The PDK used here is ASAP7 with modified .lib files: the timing, capacitance and power values were changed, while the .lef, .gds and wire RC files are unchanged. All results below are for the modified .lib, and differ from what the original PDK gives.

$ cat config.mk
export PLATFORM = asap7
export DESIGN_NAME = store_merge_unit
export DESIGN_NICKNAME = d
export VERILOG_FILES = /design/src/rtl/store_merge_unit.sv
export SDC_FILE = /design/constraint.sdc
export NUM_CORES = 1
export LEC_CHECK = 0
export BC_NLDM_LIB_FILES = /design/modified/asap7sc7p5t_AO_RVT_FF_nldm_211120.lib /design/modified/asap7sc7p5t_INVBUF_RVT_FF_nldm_220122.lib /design/modified/asap7sc7p5t_OA_RVT_FF_nldm_211120.lib /design/modified/asap7sc7p5t_SIMPLE_RVT_FF_nldm_211120.lib /design/modified/asap7sc7p5t_SEQ_RVT_FF_nldm_220123.lib
export BUFFER_PORTS_ARGS = -buffer_cell BUFx2_ASAP7_75t_R
export CAP_MARGIN = 20
export CORE_ASPECT_RATIO = 0.5
export CORE_MARGIN = 2.5
export CORE_UTILIZATION = 30
export CORNER = BC
export CTS_CLUSTER_DIAMETER = 50
export DETAILED_ROUTE_END_ITERATION = 8
export GPL_ROUTABILITY_DRIVEN = 0
export PLACE_DENSITY = 0.59
export SYNTH_ARGS = -nofsm -noshare
export SYNTH_HDL_FRONTEND = slang
export SYNTH_SLANG_ARGS = --single-unit
$ cat constraint.sdc
# times in ps, capacitances in fF
create_clock -name clk -period 240 [get_ports clk]
set_input_delay 12 -clock clk [delete_from_list [all_inputs] [get_ports clk]]
set_output_delay 12 -clock clk [all_outputs]
set_load 2 [all_outputs]
$ cat src/rtl/store_merge_unit.sv
// Store unit: SW writes the word directly; SH/SB read the aligned word, merge lanes, write back.
// Optional misalignment detection is enabled by defining ALIGN_CHECK_EN.
module store_merge_unit #(
  parameter int unsigned MEM_LATENCY = 1
) (
  input  logic        clk,
  input  logic        reset,
  input  logic        start,
  input  logic [1:0]  store_type,
  input  logic [31:0] addr,
  input  logic [31:0] reg_data,
  output logic [31:0] mem_addr,
  output logic        mem_wr,
  output logic [31:0] mem_wdata,
  input  logic [31:0] mem_rdata,
  output logic        busy,
  output logic        done,
  output logic        err
);

  localparam logic [1:0] TypeSw  = 2'b00;
  localparam logic [1:0] TypeSh  = 2'b01;
  localparam logic [1:0] TypeSb  = 2'b10;
  localparam logic [2:0] LastCnt = 3'(MEM_LATENCY - 1);

  typedef enum logic [2:0] {
    StIdle,
    StRead,
    StWait,
    StWrite,
    StDone
  } state_e;

  state_e      state_q, state_d;
  logic [31:0] addr_q, addr_d;
  logic [1:0]  type_q, type_d;
  logic [31:0] data_q, data_d;
  logic [31:0] rd_q, rd_d;
  logic [2:0]  cnt_q, cnt_d;
  logic [31:0] merged;

`ifdef ALIGN_CHECK_EN
  logic err_q, err_d;
  logic misaligned;

  // SB is always aligned; SH needs halfword, SW word alignment.
  always_comb begin
    misaligned = 1'b0;
    if (store_type == TypeSw) misaligned = (addr[1:0] != 2'b00);
    if (store_type == TypeSh) misaligned = addr[0];
  end

  always_ff @(posedge clk or posedge reset) begin
    if (reset) err_q <= 1'b0;
    else       err_q <= err_d;
  end
`endif

  always_ff @(posedge clk or posedge reset) begin
    if (reset) begin
      state_q <= StIdle;
      addr_q  <= '0;
      type_q  <= '0;
      data_q  <= '0;
      rd_q    <= '0;
      cnt_q   <= '0;
    end else begin
      state_q <= state_d;
      addr_q  <= addr_d;
      type_q  <= type_d;
      data_q  <= data_d;
      rd_q    <= rd_d;
      cnt_q   <= cnt_d;
    end
  end

  always_comb begin
    state_d = state_q;
    addr_d  = addr_q;
    type_d  = type_q;
    data_d  = data_q;
    rd_d    = rd_q;
    cnt_d   = cnt_q;
`ifdef ALIGN_CHECK_EN
    err_d   = err_q;
`endif
    unique case (state_q)
      StIdle: begin
        if (start) begin
          addr_d = addr;
          type_d = store_type;
          data_d = reg_data;
`ifdef ALIGN_CHECK_EN
          err_d  = misaligned;
`endif
          case (store_type)
            TypeSw:  state_d = StWrite;
            TypeSh:  state_d = StRead;
            TypeSb:  state_d = StRead;
            default: state_d = StDone;
          endcase
`ifdef ALIGN_CHECK_EN
          if (misaligned) state_d = StDone;
`endif
        end
      end
      StRead: begin
        cnt_d   = '0;
        state_d = StWait;
      end
      StWait: begin
        if (cnt_q == LastCnt) begin
          rd_d    = mem_rdata;
          state_d = StWrite;
        end else begin
          cnt_d = cnt_q + 3'd1;
        end
      end
      StWrite: state_d = StDone;
      StDone:  state_d = StIdle;
      default: state_d = StIdle;
    endcase
  end

  // Little-endian lane merge of the register data into the read word.
  always_comb begin
    merged = rd_q;
    case (type_q)
      TypeSw: merged = data_q;
      TypeSh: begin
        if (addr_q[1]) merged[31:16] = data_q[15:0];
        else           merged[15:0]  = data_q[15:0];
      end
      TypeSb: begin
        case (addr_q[1:0])
          2'd0:    merged[7:0]   = data_q[7:0];
          2'd1:    merged[15:8]  = data_q[7:0];
          2'd2:    merged[23:16] = data_q[7:0];
          default: merged[31:24] = data_q[7:0];
        endcase
      end
      default: merged = rd_q;
    endcase
  end

  assign mem_addr  = {addr_q[31:2], 2'b00};
  assign mem_wr    = (state_q == StWrite);
  assign mem_wdata = mem_wr ? merged : 32'h0;
  assign busy      = (state_q != StIdle);
  assign done      = (state_q == StDone);
`ifdef ALIGN_CHECK_EN
  assign err       = done & err_q;
`else
  assign err       = 1'b0;
`endif

endmodule

$ cat asap7_excerpts/config.mk
# Some lines of asap7/config.mk
# A value set with ?= is a default, which the design's own settings replace.
export DONT_USE_CELLS          = *x1p*_ASAP7* *xp*_ASAP7*
export DONT_USE_CELLS          += SDF* ICG*
export MIN_ROUTING_LAYER       ?= M2
export MIN_CLK_ROUTING_LAYER   ?= M4
export MAX_ROUTING_LAYER       ?= M7
$ cat asap7_excerpts/tech.lef
# Some lines of asap7/lef/asap7_tech_1x_201209.lef
LAYER M2
  TYPE ROUTING ;
  DIRECTION HORIZONTAL ;
  WIDTH 0.018 ;
  PITCH 0.045 0.036 ;
END M2
LAYER M3
  TYPE ROUTING ;
  DIRECTION VERTICAL ;
  PITCH 0.036 ;
  WIDTH 0.018 ;
END M3
LAYER M4
  TYPE ROUTING ;
  DIRECTION HORIZONTAL ;
  PITCH 0.048 ;
  WIDTH 0.024 ;
END M4
LAYER M5
  TYPE ROUTING ;
  DIRECTION VERTICAL ;
  PITCH 0.048 ;
  WIDTH 0.024 ;
END M5
LAYER M6
  TYPE ROUTING ;
  DIRECTION HORIZONTAL ;
  PITCH 0.064 ;
  WIDTH 0.032 ;
END M6
LAYER M7
  TYPE ROUTING ;
  DIRECTION VERTICAL ;
  PITCH 0.064 ;
  WIDTH 0.032 ;
  TYPE ROUTING ;
  DIRECTION VERTICAL ;
END M7
# Some lines of asap7/lef/asap7sc7p5t_28_R_1x_220121a.lef
SITE asap7sc7p5t
  CLASS CORE ;
  SIZE 0.054 BY 0.270 ;
END asap7sc7p5t
$ cat asap7_excerpts/setRC.tcl
# Some lines of asap7/setRC.tcl
# kohm/um and fF/um, for estimates until the routed wires are extracted.
set_layer_rc -layer M2 -resistance 4.62311E-02 -capacitance 1.84542E-01
set_layer_rc -layer M3 -resistance 3.63251E-02 -capacitance 1.53955E-01
set_layer_rc -layer M4 -resistance 2.03083E-02 -capacitance 1.89434E-01
set_layer_rc -layer M5 -resistance 1.93005E-02 -capacitance 1.71593E-01
set_layer_rc -layer M6 -resistance 1.18619E-02 -capacitance 1.76146E-01
set_layer_rc -layer M7 -resistance 1.25311E-02 -capacitance 1.47030E-01
set_wire_rc -signal -resistance 3.23151E-02 -capacitance 1.73323E-01
set_wire_rc -clock -resistance 5.13971E-02 -capacitance 1.44549E-01
$ cat asap7_excerpts/modified/cells.lib
/* modified .lib: these are not the original PDK's values */
/* Excerpt of the modified library that the flow read. Cells: for some kinds of gate, the type with
   the most total area after synthesis of run 1. Some cells of the worst setup path after layout of
   run 1 are included. Delay tables are given for some arcs of that path, cut to the rows and
   columns near its slews and loads. Where several tables fit an arc's edges, the slowest sets its
   delay; tables that set no delay on this path are left out. The other tables are samples, cut to
   their first index points. All files have the units and conditions of the first. Other cells,
   attributes and tables are omitted. */
/* /design/modified/asap7sc7p5t_AO_RVT_FF_nldm_211120.lib (modified) */
library (asap7sc7p5t_AO_RVT_FF_nldm_211120) {
  delay_model : table_lookup;
  capacitive_load_unit (1,ff);
  leakage_power_unit : "1pW";
  time_unit : "1ps";
  voltage_unit : "1V";
  nom_voltage : 0.77;
  lu_table_template (delay_template_7x7_x1) {
    variable_1 : input_net_transition;
    variable_2 : total_output_net_capacitance;
  }
  power_lut_template (power_template_7x7_x1) {
    variable_1 : input_transition_time;
    variable_2 : total_output_net_capacitance;
  }
  cell (AO21x1_ASAP7_75t_R) {
    area : 0.08748;
    leakage_power () {
      value : 41.8277;
    }
    pin (Y) {
      direction : output;
      function : "(A1 * A2) + (B)";
      internal_power () {
        related_pin : "B";
        when : "(!A1 * !A2)";
        rise_power (power_template_7x7_x1) {
          index_1 ("5, 10");
          index_2 ("0.72, 1.44");
          values ( \
            "0.127054, 0.133031", \
            "0.120954, 0.125872" \
          );
        }
      }
    }
    pin (A1) {
      direction : input;
      capacitance : 0.675809;
    }
    pin (A2) {
      direction : input;
      capacitance : 0.691249;
    }
    pin (B) {
      direction : input;
      capacitance : 0.691565;
    }
  }
  cell (AOI21x1_ASAP7_75t_R) {
    area : 0.11664;
    pin (Y) {
      direction : output;
      function : "(!A1 * !B) + (!A2 * !B)";
      timing () {
        related_pin : "B";
        timing_sense : negative_unate;
        timing_type : combinational;
        when : "(A1 * !A2)";
        cell_rise (delay_template_7x7_x1) {
          index_1 ("10, 20");
          index_2 ("0.36, 0.72, 1.44, 2.88");
          values ( \
            "6.44002, 7.23567, 8.77008, 11.7591", \
            "8.09352, 9.15544, 11.0838, 14.3054" \
          );
        }
      }
    }
    pin (A1) {
      direction : input;
      capacitance : 1.35137;
    }
    pin (A2) {
      direction : input;
      capacitance : 1.18785;
    }
    pin (B) {
      direction : input;
      capacitance : 1.35337;
    }
  }
}
/* /design/modified/asap7sc7p5t_INVBUF_RVT_FF_nldm_220122.lib (modified) */
library (asap7sc7p5t_INVBUF_RVT_FF_nldm_211120) {
  lu_table_template (delay_template_7x7_x1) {
    variable_1 : input_net_transition;
    variable_2 : total_output_net_capacitance;
  }
  cell (BUFx2_ASAP7_75t_R) {
    area : 0.0729;
    leakage_power () {
      value : 49.5778;
    }
    pin (Y) {
      direction : output;
      function : "A";
    }
    pin (A) {
      direction : input;
      capacitance : 0.605894;
    }
  }
  cell (BUFx3_ASAP7_75t_R) {
    area : 0.08748;
    pin (Y) {
      direction : output;
      function : "A";
      timing () {
        related_pin : "A";
        timing_sense : positive_unate;
        timing_type : combinational;
        cell_rise (delay_template_7x7_x1) {
          index_1 ("10, 20");
          index_2 ("1.44, 2.88");
          values ( \
            "17.0661, 19.2109", \
            "20.5732, 22.7435" \
          );
        }
      }
    }
    pin (A) {
      direction : input;
      capacitance : 0.728189;
    }
  }
  cell (INVx1_ASAP7_75t_R) {
    area : 0.04374;
    leakage_power () {
      value : 14.025;
    }
    pin (Y) {
      direction : output;
      function : "!A";
      timing () {
        related_pin : "A";
        timing_sense : negative_unate;
        timing_type : combinational;
        cell_rise (delay_template_7x7_x1) {
          index_1 ("5, 10");
          index_2 ("0.72, 1.44, 2.88");
          values ( \
            "3.96401, 5.47127, 8.42272", \
            "5.09206, 6.75476, 9.69291" \
          );
        }
      }
    }
    pin (A) {
      direction : input;
      capacitance : 0.64953;
    }
  }
}
/* /design/modified/asap7sc7p5t_OA_RVT_FF_nldm_211120.lib (modified) */
library (asap7sc7p5t_OA_RVT_FF_nldm_211120) {
  lu_table_template (delay_template_7x7_x1) {
    variable_1 : input_net_transition;
    variable_2 : total_output_net_capacitance;
  }
  power_lut_template (power_template_7x7_x1) {
    variable_1 : input_transition_time;
    variable_2 : total_output_net_capacitance;
  }
  cell (OA211x2_ASAP7_75t_R) {
    area : 0.11664;
    pin (Y) {
      direction : output;
      function : "(A1 * B * C) + (A2 * B * C)";
      timing () {
        related_pin : "C";
        timing_sense : positive_unate;
        timing_type : combinational;
        when : "(A1 * A2 * B)";
        cell_fall (delay_template_7x7_x1) {
          index_1 ("20, 40");
          index_2 ("1.44, 2.88");
          values ( \
            "32.5903, 35.5714", \
            "39.8269, 42.81" \
          );
        }
      }
    }
    pin (A1) {
      direction : input;
      capacitance : 0.579048;
    }
    pin (A2) {
      direction : input;
      capacitance : 0.610348;
    }
    pin (B) {
      direction : input;
      capacitance : 0.467608;
    }
    pin (C) {
      direction : input;
      capacitance : 0.478569;
    }
  }
  cell (OA21x2_ASAP7_75t_R) {
    area : 0.10206;
    leakage_power () {
      value : 63.9322;
    }
    pin (Y) {
      direction : output;
      function : "(A1 * B) + (A2 * B)";
      internal_power () {
        related_pin : "B";
        when : "(!A1 * A2)";
        rise_power (power_template_7x7_x1) {
          index_1 ("5, 10");
          index_2 ("1.44, 2.88, 5.76");
          values ( \
            "0.165825, 0.173499, 0.182051", \
            "0.161319, 0.168484, 0.17749" \
          );
        }
      }
    }
    pin (A1) {
      direction : input;
      capacitance : 0.661642;
    }
    pin (A2) {
      direction : input;
      capacitance : 0.693884;
    }
    pin (B) {
      direction : input;
      capacitance : 0.680863;
    }
  }
}
/* /design/modified/asap7sc7p5t_SIMPLE_RVT_FF_nldm_211120.lib (modified) */
library (asap7sc7p5t_SIMPLE_RVT_FF_nldm_250407) {
  lu_table_template (delay_template_7x7) {
    variable_1 : input_net_transition;
    variable_2 : total_output_net_capacitance;
  }
  cell (AND2x2_ASAP7_75t_R) {
    area : 0.08748;
    cell_leakage_power : 55.7476;
    leakage_power () {
      value : 55.7476;
    }
    pin (Y) {
      direction : output;
      function : "(A * B)";
      timing () {
        related_pin : "A";
        timing_sense : positive_unate;
        timing_type : combinational;
        cell_rise (delay_template_7x7) {
          index_1 ("5, 10");
          index_2 ("1.44, 2.88");
          values ( \
            "17.0054, 19.9172", \
            "18.1404, 21.0495" \
          );
        }
      }
    }
    pin (A) {
      direction : input;
      capacitance : 0.492008;
    }
    pin (B) {
      direction : input;
      capacitance : 0.502;
    }
  }
  cell (NAND2x1_ASAP7_75t_R) {
    area : 0.08748;
    cell_leakage_power : 40.1625;
    leakage_power () {
      value : 40.1625;
    }
    pin (Y) {
      direction : output;
      function : "(!A) + (!B)";
      timing () {
        related_pin : "A";
        timing_sense : negative_unate;
        timing_type : combinational;
        cell_rise (delay_template_7x7) {
          index_1 ("5, 10, 20");
          index_2 ("0.72, 1.44, 2.88");
          values ( \
            "5.35091, 6.73247, 9.41802", \
            "6.48185, 7.87166, 10.5755", \
            "8.48307, 10.1367, 12.9472" \
          );
        }
      }
    }
    pin (A) {
      direction : input;
      capacitance : 1.08977;
    }
    pin (B) {
      direction : input;
      capacitance : 1.09136;
    }
  }
  cell (NOR2x1_ASAP7_75t_R) {
    area : 0.08748;
    cell_leakage_power : 20.6428;
    leakage_power () {
      value : 20.6428;
    }
    pin (Y) {
      direction : output;
      function : "(!A * !B)";
      timing () {
        related_pin : "A";
        timing_sense : negative_unate;
        timing_type : combinational;
        cell_rise (delay_template_7x7) {
          index_1 ("5, 10");
          index_2 ("0.72, 1.44, 2.88");
          values ( \
            "8.64918, 11.0573, 15.7671", \
            "10.2028, 12.6877, 17.4211" \
          );
        }
      }
    }
    pin (A) {
      direction : input;
      capacitance : 0.947813;
    }
    pin (B) {
      direction : input;
      capacitance : 0.960645;
    }
  }
  cell (OR2x2_ASAP7_75t_R) {
    area : 0.08748;
    pin (Y) {
      direction : output;
      function : "(A) + (B)";
      timing () {
        related_pin : "B";
        timing_sense : positive_unate;
        timing_type : combinational;
        cell_fall (delay_template_7x7) {
          index_1 ("20, 40, 80");
          index_2 ("1.44, 2.88, 5.76");
          values ( \
            "25.3088, 28.283, 33.296", \
            "30.9341, 34.0168, 39.1217", \
            "38.6997, 41.9374, 47.1676" \
          );
        }
      }
    }
    pin (A) {
      direction : input;
      capacitance : 0.574119;
    }
    pin (B) {
      direction : input;
      capacitance : 0.572042;
    }
  }
  cell (OR3x1_ASAP7_75t_R) {
    area : 0.08748;
    cell_leakage_power : 25.4823;
    leakage_power () {
      value : 25.4823;
    }
    pin (Y) {
      direction : output;
      function : "(A) + (B) + (C)";
    }
    pin (A) {
      direction : input;
      capacitance : 0.653695;
    }
    pin (B) {
      direction : input;
      capacitance : 0.613187;
    }
    pin (C) {
      direction : input;
      capacitance : 0.646268;
    }
  }
  cell (OR5x2_ASAP7_75t_R) {
    area : 0.13122;
    pin (Y) {
      direction : output;
      function : "(A) + (B) + (C) + (D) + (E)";
      timing () {
        related_pin : "B";
        timing_sense : positive_unate;
        timing_type : combinational;
        cell_fall (delay_template_7x7) {
          index_1 ("10, 20");
          index_2 ("1.44, 2.88, 5.76");
          values ( \
            "43.7235, 48.0915, 55.0735", \
            "46.2463, 50.6134, 57.5979" \
          );
        }
      }
    }
    pin (A) {
      direction : input;
      capacitance : 0.567263;
    }
    pin (B) {
      direction : input;
      capacitance : 0.522543;
    }
    pin (C) {
      direction : input;
      capacitance : 0.520554;
    }
    pin (D) {
      direction : input;
      capacitance : 0.52043;
    }
    pin (E) {
      direction : input;
      capacitance : 0.562403;
    }
  }
  cell (TIEHIx1_ASAP7_75t_R) {
    area : 0.04374;
    cell_leakage_power : 0.371884;
    leakage_power () {
      value : 0.371884;
    }
    pin (H) {
      direction : output;
      function : "1";
    }
  }
}
/* /design/modified/asap7sc7p5t_SEQ_RVT_FF_nldm_220123.lib (modified) */
library (asap7sc7p5t_SEQ_RVT_FF_nldm_220123) {
  lu_table_template (delay_template_7x7) {
    variable_1 : input_net_transition;
    variable_2 : total_output_net_capacitance;
  }
  power_lut_template (passive_power_template_7x1) {
    variable_1 : input_transition_time;
  }
  cell (DFFASRHQNx1_ASAP7_75t_R) {
    area : 0.37908;
    leakage_power () {
      value : 110.589;
    }
    pin (QN) {
      direction : output;
      function : "IQN";
      timing () {
        related_pin : "CLK";
        timing_sense : non_unate;
        timing_type : rising_edge;
        cell_fall (delay_template_7x7) {
          index_1 ("10, 20, 40");
          index_2 ("2.88, 5.76, 11.52");
          values ( \
            "35.7379, 42.8644, 54.3605", \
            "37.8133, 44.9402, 56.4342", \
            "40.8752, 48.0078, 59.5089" \
          );
        }
      }
    }
    pin (CLK) {
      direction : input;
      capacitance : 0.483026;
      internal_power () {
        when : "(!D * !RESETN * !SETN * !QN)";
        rise_power (passive_power_template_7x1) {
          index_1 ("5, 10");
          values ( \
            "0.257565, 0.253838" \
          );
        }
      }
    }
    pin (D) {
      direction : input;
      capacitance : 0.598492;
    }
    pin (RESETN) {
      direction : input;
      capacitance : 0.770793;
    }
    pin (SETN) {
      direction : input;
      capacitance : 1.11788;
    }
    ff (IQN,IQNN) {
      clear : "!SETN";
      clocked_on : "CLK";
      next_state : "!D";
      preset : "!RESETN";
    }
  }
}
# results with the modified .lib
**The excerpt's cells in the synthesized netlist of run 1**

Instances and area:

| cell | count | area (um^2) |
|---|---|---|
| DFFASRHQNx1 | 104 | 39.424 |
| OA21x2 | 126 | 12.860 |
| AO21x1 | 111 | 9.710 |
| NAND2x1 | 81 | 7.086 |
| BUFx2 | 67 | 4.884 |
| AOI21x1 | 25 | 2.916 |
| OA211x2 | 17 | 1.983 |
| INVx1 | 41 | 1.793 |
| OR3x1 | 18 | 1.575 |
| AND2x2 | 17 | 1.487 |
| BUFx3 | 10 | 0.875 |
| OR2x2 | 9 | 0.787 |
| NOR2x1 | 5 | 0.437 |
| OR5x2 | 1 | 0.131 |
| TIEHIx1 | 1 | 0.044 |
| types not in the excerpt (15) | 50 | 6.386 |
| all cells | 683 | 92.379 |

**Worst setup path after layout of run 1, arc by arc**

With extracted wires. A load is pins plus wire; the timer also models wire resistance, so a delay can differ from the table's value at that load.

- Kind: register to output
- Launch clock arrival: 59.0 ps

Arcs:

| cell | arc | transitions | wire delay to the input (ps) | slew at the input (ps) | output load (fF) | arc delay (ps) |
|---|---|---|---|---|---|---|
| DFFASRHQNx1 | CLK to QN | rise to fall | 0.0 | 19.0 | 3.30 | 38.5 |
| OR2x2 | B to Y | fall to fall | 0.3 | 21.9 | 2.10 | 27.1 |
| OR5x2 | B to Y | fall to fall | 0.2 | 12.2 | 5.31 | 54.0 |
| OA211x2 | C to Y | fall to fall | 1.2 | 31.5 | 1.41 | 36.7 |
| AOI21x1 | B to Y | fall to rise | 0.1 | 11.3 | 0.83 | 7.7 |
| BUFx3 | A to Y | rise to rise | 0.1 | 14.8 | 2.30 | 19.9 |

- Arrival: 245.2 ps
- Data required time: 228.0 ps
- Path slack: -17.2 ps

# results with the modified .lib
==> run metrics, run 1 <==
status finished with violations; failing checks negative setup slack; Final Setup Violations 27; FF-to-FF path depth 6; CP Capture Type output port; Max-Cap Viols 0; overall die width 29.82 um; ratio of cells with drive above 1 in the final layout 0.5414; hpwl dp 2.093 mm; #FFs+latches synth 104; FF-to-FF setup slack 27 ps; measured slew at the worst slew-check pin 131.1 ps; startpoint class of the critical path register; FF/Latch Area 39.42 um^2; number of global-route vias before repair 7,725; DRC 0; Pwr Total 5053 uW; Core Box Area 300.5 um^2; DIE HEIGHT 17.41 um; num rows 45; Hold Crit Start mem_rdata[13]; Fmax achieved 3.889 GHz; Data required, critical path 228 ps; Power Dens Cells 38,980 nW/um^2; final setup margin -17.16 ps; VDD IR max 8873 uV; commonest cells in the netlist 126 x OA21x2, 111 x AO21x1, 104 x DFFASRHQNx1; Seq/Total Area, Yosys 0.4268; post-route ant nets 0; power share of the clock group 0.132; Layout Nets 1,232; Lkg Pwr 0.03855 uW; Mapped Cells 683; largest net degree at the start of global routing 46; Final Hold Vio Count 0; main combinational cell family by area after synthesis compound AO/OA/AOI/OAI gates; initial core utilization 0.3074; minimum clock period 257.2 ps; Crit Path Class register to output port; combinational share of power 0.623; final core area utilization 0.4314; Synth Flop Type DFFASRHQNx1; synthesized-area fraction occupied by adder cells 0; Worst-Skew Late Latency 59 ps; global-route wire length before repair 4.202 mm; WL final 2.842 mm; die area 519.0 um^2; asr flop ratio synth 1.000; IO Pins 169; CTS max path bufs 2; synth warn 1; Inserted Diodes 0; remaining global-route overflow 0; HP Class primary input to register; compound-cell area share of the yosys netlist 0.3319; Max-slew headroom 0.5903; Initial DRT Pass Iterations 4; CTS tree done; TritonCTS Sinks 104; reg-to-reg startpoint state_q[0]; synthesized area per cell 0.1353 um^2; CTS Buf Count 9; Worst-path clk slew 21 ps; Fin Setup TNS -175.1 ps; Clock Skew 3.039 ps; area grow syn2layout 40.33%; top cell type's share of synthesized area 0.4268; CP arrival 245 ps; switch share 0.4168; initial DRC count 204; Mapped Area 92.38 um^2; WL/cell 2.318 um; clock root cell BUFx8; global-route usage over all layers 0.06438; Synth cell types 30; Period Utilization, post-route 1.071; register share of total power 0.245; cell with the most instances after synthesis OA21x2; Filler Cells Inserted 1,520; Pint 2947 uW; sw power 2106 uW; multi-input logic area 44.76 um^2; fraction of the mapped netlist area in simple logic gates 0.1435; WHS Path Cells 4; drt via density 6.772; post-synth top area cell DFFASRHQNx1; Slew Viols, Final 0; critical path peak fanout 8; via count 8,303; RSZ-0062 raised after global routing yes; fraction of synthesized cell area in xor and xnor cells 0; CP startpoint state_q[0]; Synth area leaders DFFASRHQNx1 43%, OA21x2 14%, AO21x1 11%; htree depth 3; PortBufs 165
registers in the layout (all words and copies together), names as in the netlist:
name     cells
cnt_q        3
state_q      3
type_q       2
data_q      32
rd_q        32
addr_q      32
power groups by stage:
stage / clock, uW / combinational (uW) / sequential (uW)
6_report: 666 / 3150 / 1240
4_1_cts: 677 / 2960 / 1240
3_3_place_gp: 0 / 2720 / 1260
5_1_grt: 695 / 3270 / 1260
3_5_place_dp: 0 / 2750 / 1260
2_1_floorplan: 0 / 2460 / 1150
placed cells by master (no fill, tap or decap), types with 10 or more instances in the layout:
master,n
NAND2x1,78
OA211x2,17
AOI21x1,25
AO21x1,111
AND3x1,10
DFFASRHQNx1,104
OR3x1,18
BUFx2,350
TIEHIx1,104
BUFx3,44
INVx1,39
BUFx6f,16
OA21x2,126
AND2x4,10
timing repair:
| item | in CTS | in global routing |
|---|---|---|
| pin swaps | 10 | 22 |
| endpoints found under the hold margin | 143 | 46 |
| hold buffers | 202 | 6 |
| endpoints found under the setup margin | 33 | 33 |
| gates resized for setup | 19 | 51 |
| gates cloned | 1 | 4 |
| setup buffers | 5 | 9 |
layer usage:
metal / routed length, um / vias to the layer above / GRT usage / part of all wire
M5: 223 / 2 / 0.03341 / 0.078
M6: 0 / 0 / 0 / 0
M7: 0 / - / 0 / 0
M2: 949 / 4513 / 0.1205 / 0.33
M3: 1445 / 528 / 0.1365 / 0.51
M4: 223 / 169 / 0.02288 / 0.078
M1: - / 3091 / - / -
path summary, 6_finish.rpt:
kind,end
max reg2reg,addr_q[18]
max,mem_wdata[4]
max in group asynchronous,addr_q[22]
min,rd_q[13]
min reg2reg,rd_q[7]
min in group asynchronous,addr_q[2]
kinds of logic (layout without fill, tap and decap cells):
group           Yosys count  in the layout
compound gates          300            300
simple gates            149            149
buf+inv                 128            476
flops                   104            104
other cells               2            107
critical path, stage by stage, from the launching register on:
cell and delay (ps):
DFFASRHQNx1 39, OR2x2 27, OR5x2 54, OA211x2 37
AOI21x1 8, BUFx3 20
per-stage QoR:
step	hold slack, ps	cell area [um^2]	setup slack (ps)	instances
final	3.195	129.6	-17.16	1226
after global routing	0.1447	129.6	-25.76	1226
after CTS	-23.72	126.4	-24.40	1207
after detailed placement	34.78	107.4	29.51	983
after global placement	34.71	107.4	32.44	983
after floorplan	19.60	96.97	46.52	788
cell type report:
class | instances | area share
Multi-Input combinational cell | 449 | 0.3453
Sequential cell | 104 | 0.3041
Timing Repair Buffer | 418 | 0.2545
Tie cell | 107 | 0.03610
Clock buffer | 13 | 0.02249
Tap cell | 90 | 0.02025
Inverter | 42 | 0.01451
Clock inverter | 3 | 0.002699
No activity file was read; power rests on OpenSTA's default activity.
==> inputs of run 2 (changes only) <==
--- a/config.mk
+++ b/config.mk
@@ -5,6 +5,7 @@
 export SDC_FILE = /design/constraint.sdc
 export NUM_CORES = 1
 export LEC_CHECK = 0
+export ABC_AREA = 1
 export BC_NLDM_LIB_FILES = /design/modified/asap7sc7p5t_AO_RVT_FF_nldm_211120.lib /design/modified/asap7sc7p5t_INVBUF_RVT_FF_nldm_220122.lib /design/modified/asap7sc7p5t_OA_RVT_FF_nldm_211120.lib /design/modified/asap7sc7p5t_SIMPLE_RVT_FF_nldm_211120.lib /design/modified/asap7sc7p5t_SEQ_RVT_FF_nldm_220123.lib
 export BUFFER_PORTS_ARGS = -buffer_cell BUFx2_ASAP7_75t_R
 export CAP_MARGIN = 20
@@ -13,9 +14,10 @@
 export CORE_UTILIZATION = 30
 export CORNER = BC
 export CTS_CLUSTER_DIAMETER = 50
+export CTS_CLUSTER_SIZE = 14
 export DETAILED_ROUTE_END_ITERATION = 8
 export GPL_ROUTABILITY_DRIVEN = 0
-export PLACE_DENSITY = 0.59
+export PLACE_DENSITY = 0.58
 export SYNTH_ARGS = -nofsm -noshare
 export SYNTH_HDL_FRONTEND = slang
 export SYNTH_SLANG_ARGS = --single-unit
# results with the modified .lib
==> run metrics, run 2 <==
status finished with violations; failing checks negative setup slack; commonest cells after routing, fill and taps aside 562 x NAND2x1, 453 x BUFx2, 209 x INVx1; Slew Viols, Final 0; synthesized area per cell 0.1125 um^2; Largest regs addr_q: 32 flops, data_q: 32 flops, rd_q: 32 flops; Period Utilization, post-route 1.040; WL final 3.409 mm; Mapped Cells 1,137; #FFs+latches synth 104; TritonCTS Sinks 104; global-route usage over all layers 0.06131; Power Dens Cells 33,830 nW/um^2; Max-slew headroom 0.5966; CP startpoint state_q[1]; CTS max path bufs 2; CTS tree done; critical path peak fanout 33; die area 670.4 um^2; WL/cell 1.893 um; Buf+Inv Stages, Crit Path 4; WL M3 1.834 mm; CTS Buf Count 9; wire length on M2 1.117 mm; Core Box Area 417.3 um^2; Synth Flop Type DFFASRHQNx1; Mapped Area 127.9 um^2; Clock Skew 3.120 ps; remaining global-route overflow 0; WHS Path Cells 6; clock root cell BUFx8; DRC 0; global-route wire length before repair 5.214 mm; Place WS 54.14 ps; slowest stage delay, CP 37 ps; post-route ant nets 0; Crit Path Class register to output port; drt via density 5.740; post-synth top area cell NAND2x1; Max-Cap Viols 0; commonest non-fill, non-tap cell in the layout NAND2x1; commonest cells in the netlist 567 x NAND2x1, 212 x INVx1, 104 x DFFASRHQNx1; asr flop ratio synth 1.000; Worst-Skew Late Latency 60 ps; final core area utilization 0.4099; CP dominant cell by count NAND2x1; Inserted Diodes 0; DIE HEIGHT 19.60 um; startpoint class of the critical path register; via count 10,338; Filler Cells Inserted 2,200; Worst-path clk slew 22 ps; overall die width 34.20 um; DR top layer M6; ratio of cells with drive above 1 in the final layout 0.3207; reg-to-reg startpoint state_q[0]; wire length on M4 197 um; Lkg Pwr 0.05566 uW; top cell type's share of synthesized area 0.3877; PortBufs 165; initial core utilization 0.3066; FF-to-FF setup slack 36 ps; Initial DRT Pass Iterations 4; num rows 53; RSZ-0062 raised after global routing yes; hpwl dp 2.468 mm; largest net degree at the start of global routing 67; minimum clock period 249.5 ps; Synth area leaders NAND2x1 39%, DFFASRHQNx1 31%, NAND3x1 8.0%; Layout Nets 1,764; Synth cell types 19; CP arrival 238 ps; CP Capture Type output port; area grow syn2layout 33.70%; measured slew at the worst slew-check pin 129.1 ps; Hold Crit Start mem_rdata[3]; number of global-route vias before repair 10,153; FF-to-FF path depth 10; htree depth 3; Seq/Total Area, Yosys 0.3082; synth warn 1; cell with the most instances after synthesis NAND2x1; HP Class primary input to register; IO Pins 169; Fmax achieved 4.008 GHz; Final Setup Violations 19; final setup margin -9.498 ps; Final Hold Vio Count 0; CP delay by family, top buffers and inverters; initial DRC count 101; VDD IR max 10,700 uV; reg-to-reg endpoint data_q[23]; CP max stage cell DFFASRHQNx1; Hold EP rd_q[3]; critical-path cell list INVx1, NAND2x1, INVx1, NAND2x1, INVx5, NAND2x1, AOI21x1, BUFx3; Data required, critical path 228 ps
run 2: cell count changes after synthesis, sizes merged, moves of 9 or more:
cell   before  now
OR2         9    0
OA21      126    1
OR3        18    0
OAI22       9    0
NAND3       0   64
AND3       11    0
AO21      111   18
OAI21       3   34
OA211      17    0
NAND2      82  570
INV        42  223
AND2       17    0
run 2: layout make-up:
cell class / instances / area, um^2 / share of cell area
Tap cell: 133 / 3.878 / 0.02267
Tie cell: 107 / 4.680 / 0.02736
Multi-Input combinational cell: 722 / 70.23 / 0.4106
Clock inverter: 6 / 1.720 / 0.01006
Inverter: 223 / 10.09 / 0.05899
Sequential cell: 104 / 39.42 / 0.2305
Timing Repair Buffer: 496 / 39.00 / 0.2280
Clock buffer: 10 / 2.012 / 0.01176
run 2: worst max path at each step:
stage	to	slack, ps	cells after the start
CTS	mem_wdata[12]	-2	9
global route	mem_wdata[4]	-15	8
detailed placement	mem_wdata[13]	54	8
floorplan	addr_q[0]	84	1
global placement	mem_wdata[15]	54	8
finish	mem_wdata[0]	-9	8
run 2: what timing repair did:
item / in CTS / in global routing
setup buffers: 4 / 1
resized for setup: 4 / 46
pin swaps: 0 / 0
hold endpoints to repair: 135 / 0
hold buffers: 298 / 0
setup endpoints to repair: 33 / 32
gates cloned: 0 / 2
run 2: logic make-up (layout without fill, tap and decap cells):
family	after synthesis	count (layout)	synth area share
buf+inv	309	735	0.1444
simple gates	637	637	0.4734
flops	104	104	0.3082
other cells	2	107	0.0006838
compound gates	85	85	0.07328
run 2: report_power, final:
part           switching, uW  leakage, uW  internal (uW)  total [uW]
logic                   2470       0.0475           1640        4110
registers                253      0.00686            840        1090
clock network            278      0.00130            301         579
total                   3010       0.0557           2780        5790
run 2: through the flow:
stage,area (um^2),setup TNS (ps),total power [uW],std cells,hold slack [ps]
finish,171.0,-98.94,5786,1801,11.53
global placement,143.2,0,4889,1480,28.21
detailed placement,143.2,0,4892,1480,28.29
global route,171.0,-235.0,6030,1801,7.580
CTS,169.2,-18.12,5686,1798,7.421
floorplan,132.5,0,4504,1242,12.09
run 2: worst register-to-register path, delay by kind of cell, from the launching register on:
family                 cells  stage delay (ps)
and+or+nand+nor            5               44
buffers and inverters      5              115
DFF                        1               44
run 2: metal layers:
layer | vias up | global-route usage
M7 | - | 0
M6 | 0 | 0
M5 | 2 | 0.02784
M4 | 187 | 0.01409
M3 | 461 | 0.1408
M2 | 5491 | 0.1130
M1 | 4197 | -
==> inputs of run 3 (changes only) <==
--- a/config.mk
+++ b/config.mk
@@ -11,13 +11,13 @@
 export CAP_MARGIN = 20
 export CORE_ASPECT_RATIO = 0.5
 export CORE_MARGIN = 2.5
-export CORE_UTILIZATION = 30
+export CORE_UTILIZATION = 55
 export CORNER = BC
 export CTS_CLUSTER_DIAMETER = 50
 export CTS_CLUSTER_SIZE = 14
 export DETAILED_ROUTE_END_ITERATION = 8
 export GPL_ROUTABILITY_DRIVEN = 0
-export PLACE_DENSITY = 0.58
+export PLACE_DENSITY = 0.87
 export SYNTH_ARGS = -nofsm -noshare
 export SYNTH_HDL_FRONTEND = slang
 export SYNTH_SLANG_ARGS = --single-unit
# results with the modified .lib
==> run metrics, run 3 (synthesis gave the netlist of run 2 again) <==
FF-to-FF path depth 10; initial core utilization 0.5653; Setup crit end mem_wdata[27]; critical-path cell list BUFx6f, NOR2x2, NAND2x1, NAND3x1, AOI21x1, BUFx3; PortBufs 165; CP delay by family, top flip-flops; Fmax achieved 4.138 GHz; area grow syn2layout 31.35%; CP Capture Type output port; TritonCTS Sinks 104; ratio of cells with drive above 1 in the final layout 0.3216; num rows 39; Inserted Diodes 0; Final Hold Vio Count 0; global-route usage over all layers 0.1017; Clock Skew 3.474 ps; clock root cell BUFx8; FF/Latch Area 39.42 um^2; die area 419.3 um^2; FF-to-FF setup slack 42 ps; global-route wire length before repair 5.464 mm; Max-Cap Viols 0; reg-to-reg endpoint data_q[30]; Core Box Area 226.3 um^2; DRC 0; CTS Buf Count 9; CTS max path bufs 2; Pwr Total 5898 uW; commonest cells after routing, fill and taps aside 564 x NAND2x1, 455 x BUFx2, 208 x INVx1; CTS tree done; WL final 3.771 mm; Lkg Pwr 0.05491 uW; slowest stage delay, CP 52 ps; overall die width 26.57 um; minimum clock period 241.7 ps; Buf+Inv Stages, Crit Path 2; Initial DRT Pass Iterations 4; status finished with violations; Power Dens Cells 35,100 nW/um^2; number of global-route vias before repair 10,726; Worst-path clk slew 20 ps; CP arrival 230 ps; largest net degree at the start of global routing 46; reg-to-reg startpoint state_q[0]; Final Setup Violations 1; Worst-Skew Late Latency 59 ps; IO Pins 169; post-route ant nets 0; htree depth 3; commonest non-fill, non-tap cell in the layout NAND2x1; Largest regs addr_q: 32 flops, data_q: 32 flops, rd_q: 32 flops; HP Class primary input to register; via count 11,359; Layout Nets 1,766; DIE HEIGHT 15.78 um; final setup margin -1.669 ps; Period Utilization, post-route 1.007; Place WS 49.38 ps; measured slew at the worst slew-check pin 158.7 ps; startpoint class of the critical path register; Fin Setup TNS -1.669 ps; hpwl dp 2.350 mm; VDD IR max 15,050 uV; Filler Cells Inserted 947; failing checks negative setup slack; Crit Path Class register to output port; CP max stage cell DFFASRHQNx1; critical path peak fanout 8; WP depth 6; Max-slew headroom 0.5042; final core area utilization 0.7425; initial DRC count 246; remaining global-route overflow 0; Data required, critical path 228 ps; multi-input logic area 70.17 um^2; WL/cell 2.157 um; drt via density 6.498; CP startpoint addr_q[1]; Slew Viols, Final 0; RSZ-0062 raised after global routing yes
run 3: area by class of cell:
cell class,instances,area share
Sequential cell,104,0.2346
Tie cell,107,0.02785
Clock inverter,3,0.002950
Multi-Input combinational cell,722,0.4176
Timing Repair Buffer,498,0.2274
Inverter,223,0.06022
Clock buffer,13,0.01579
Tap cell,78,0.01354
run 3: worst min path at each step:
stage | start | end | slack [ps] | cells past startpoint
floorplan | addr[0] | addr_q[0] | 12 | 2
global placement | addr[25] | addr_q[25] | 28 | 3
detailed placement | addr[26] | addr_q[26] | 28 | 3
CTS | mem_rdata[18] | rd_q[18] | 0.04 | 5
global route | mem_rdata[17] | rd_q[17] | 0.3 | 5
finish | mem_rdata[17] | rd_q[17] | 1 | 5
run 3: worst register-to-register path, delay by kind of cell (launching register included):
kind          cells  stage delay (ps)
buf+inv           5              105
simple gates      5               45
flops             1               44
run 3: through the flow:
| stage | cells | cell area, um^2 | hold slack [ps] |
|---|---|---|---|
| 3_5_place_dp | 1428 | 141.5 | 28.28 |
| 5_1_grt | 1748 | 168.0 | 0.3414 |
| 2_1_floorplan | 1242 | 132.5 | 12.09 |
| 4_1_cts | 1736 | 166.3 | 0.04181 |
| 3_3_place_gp | 1428 | 141.5 | 28.04 |
| 6_report | 1748 | 168.0 | 1.333 |
run 3: repair_timing:
action / 4_1_cts / 5_1_grt
endpoints found under the hold margin: 143 / 1
endpoints found under the setup margin: 33 / 33
hold buffers: 290 / 1
gates cloned: 0 / 1
resized for setup: 7 / 22
setup buffers: 2 / 10
run 3: per-layer routing:
layer | global-route usage | wire [um] | up-vias
M2 | 0.1901 | 1022 | 5824
M4 | 0.03572 | 495 | 235
M3 | 0.2275 | 1967 | 1094
M6 | 0 | 5 | 0
M5 | 0.04010 | 281 | 5
M7 | 0 | 0 | -
M1 | - | - | 4201
run 3: where the power goes:
part / leakage [uW] / switching (uW) / internal [uW]
Combinational: 0.0466 / 2570 / 1600
Clock: 0.00148 / 246 / 370
Sequential: 0.00686 / 268 / 840
Total: 0.0549 / 3090 / 2810
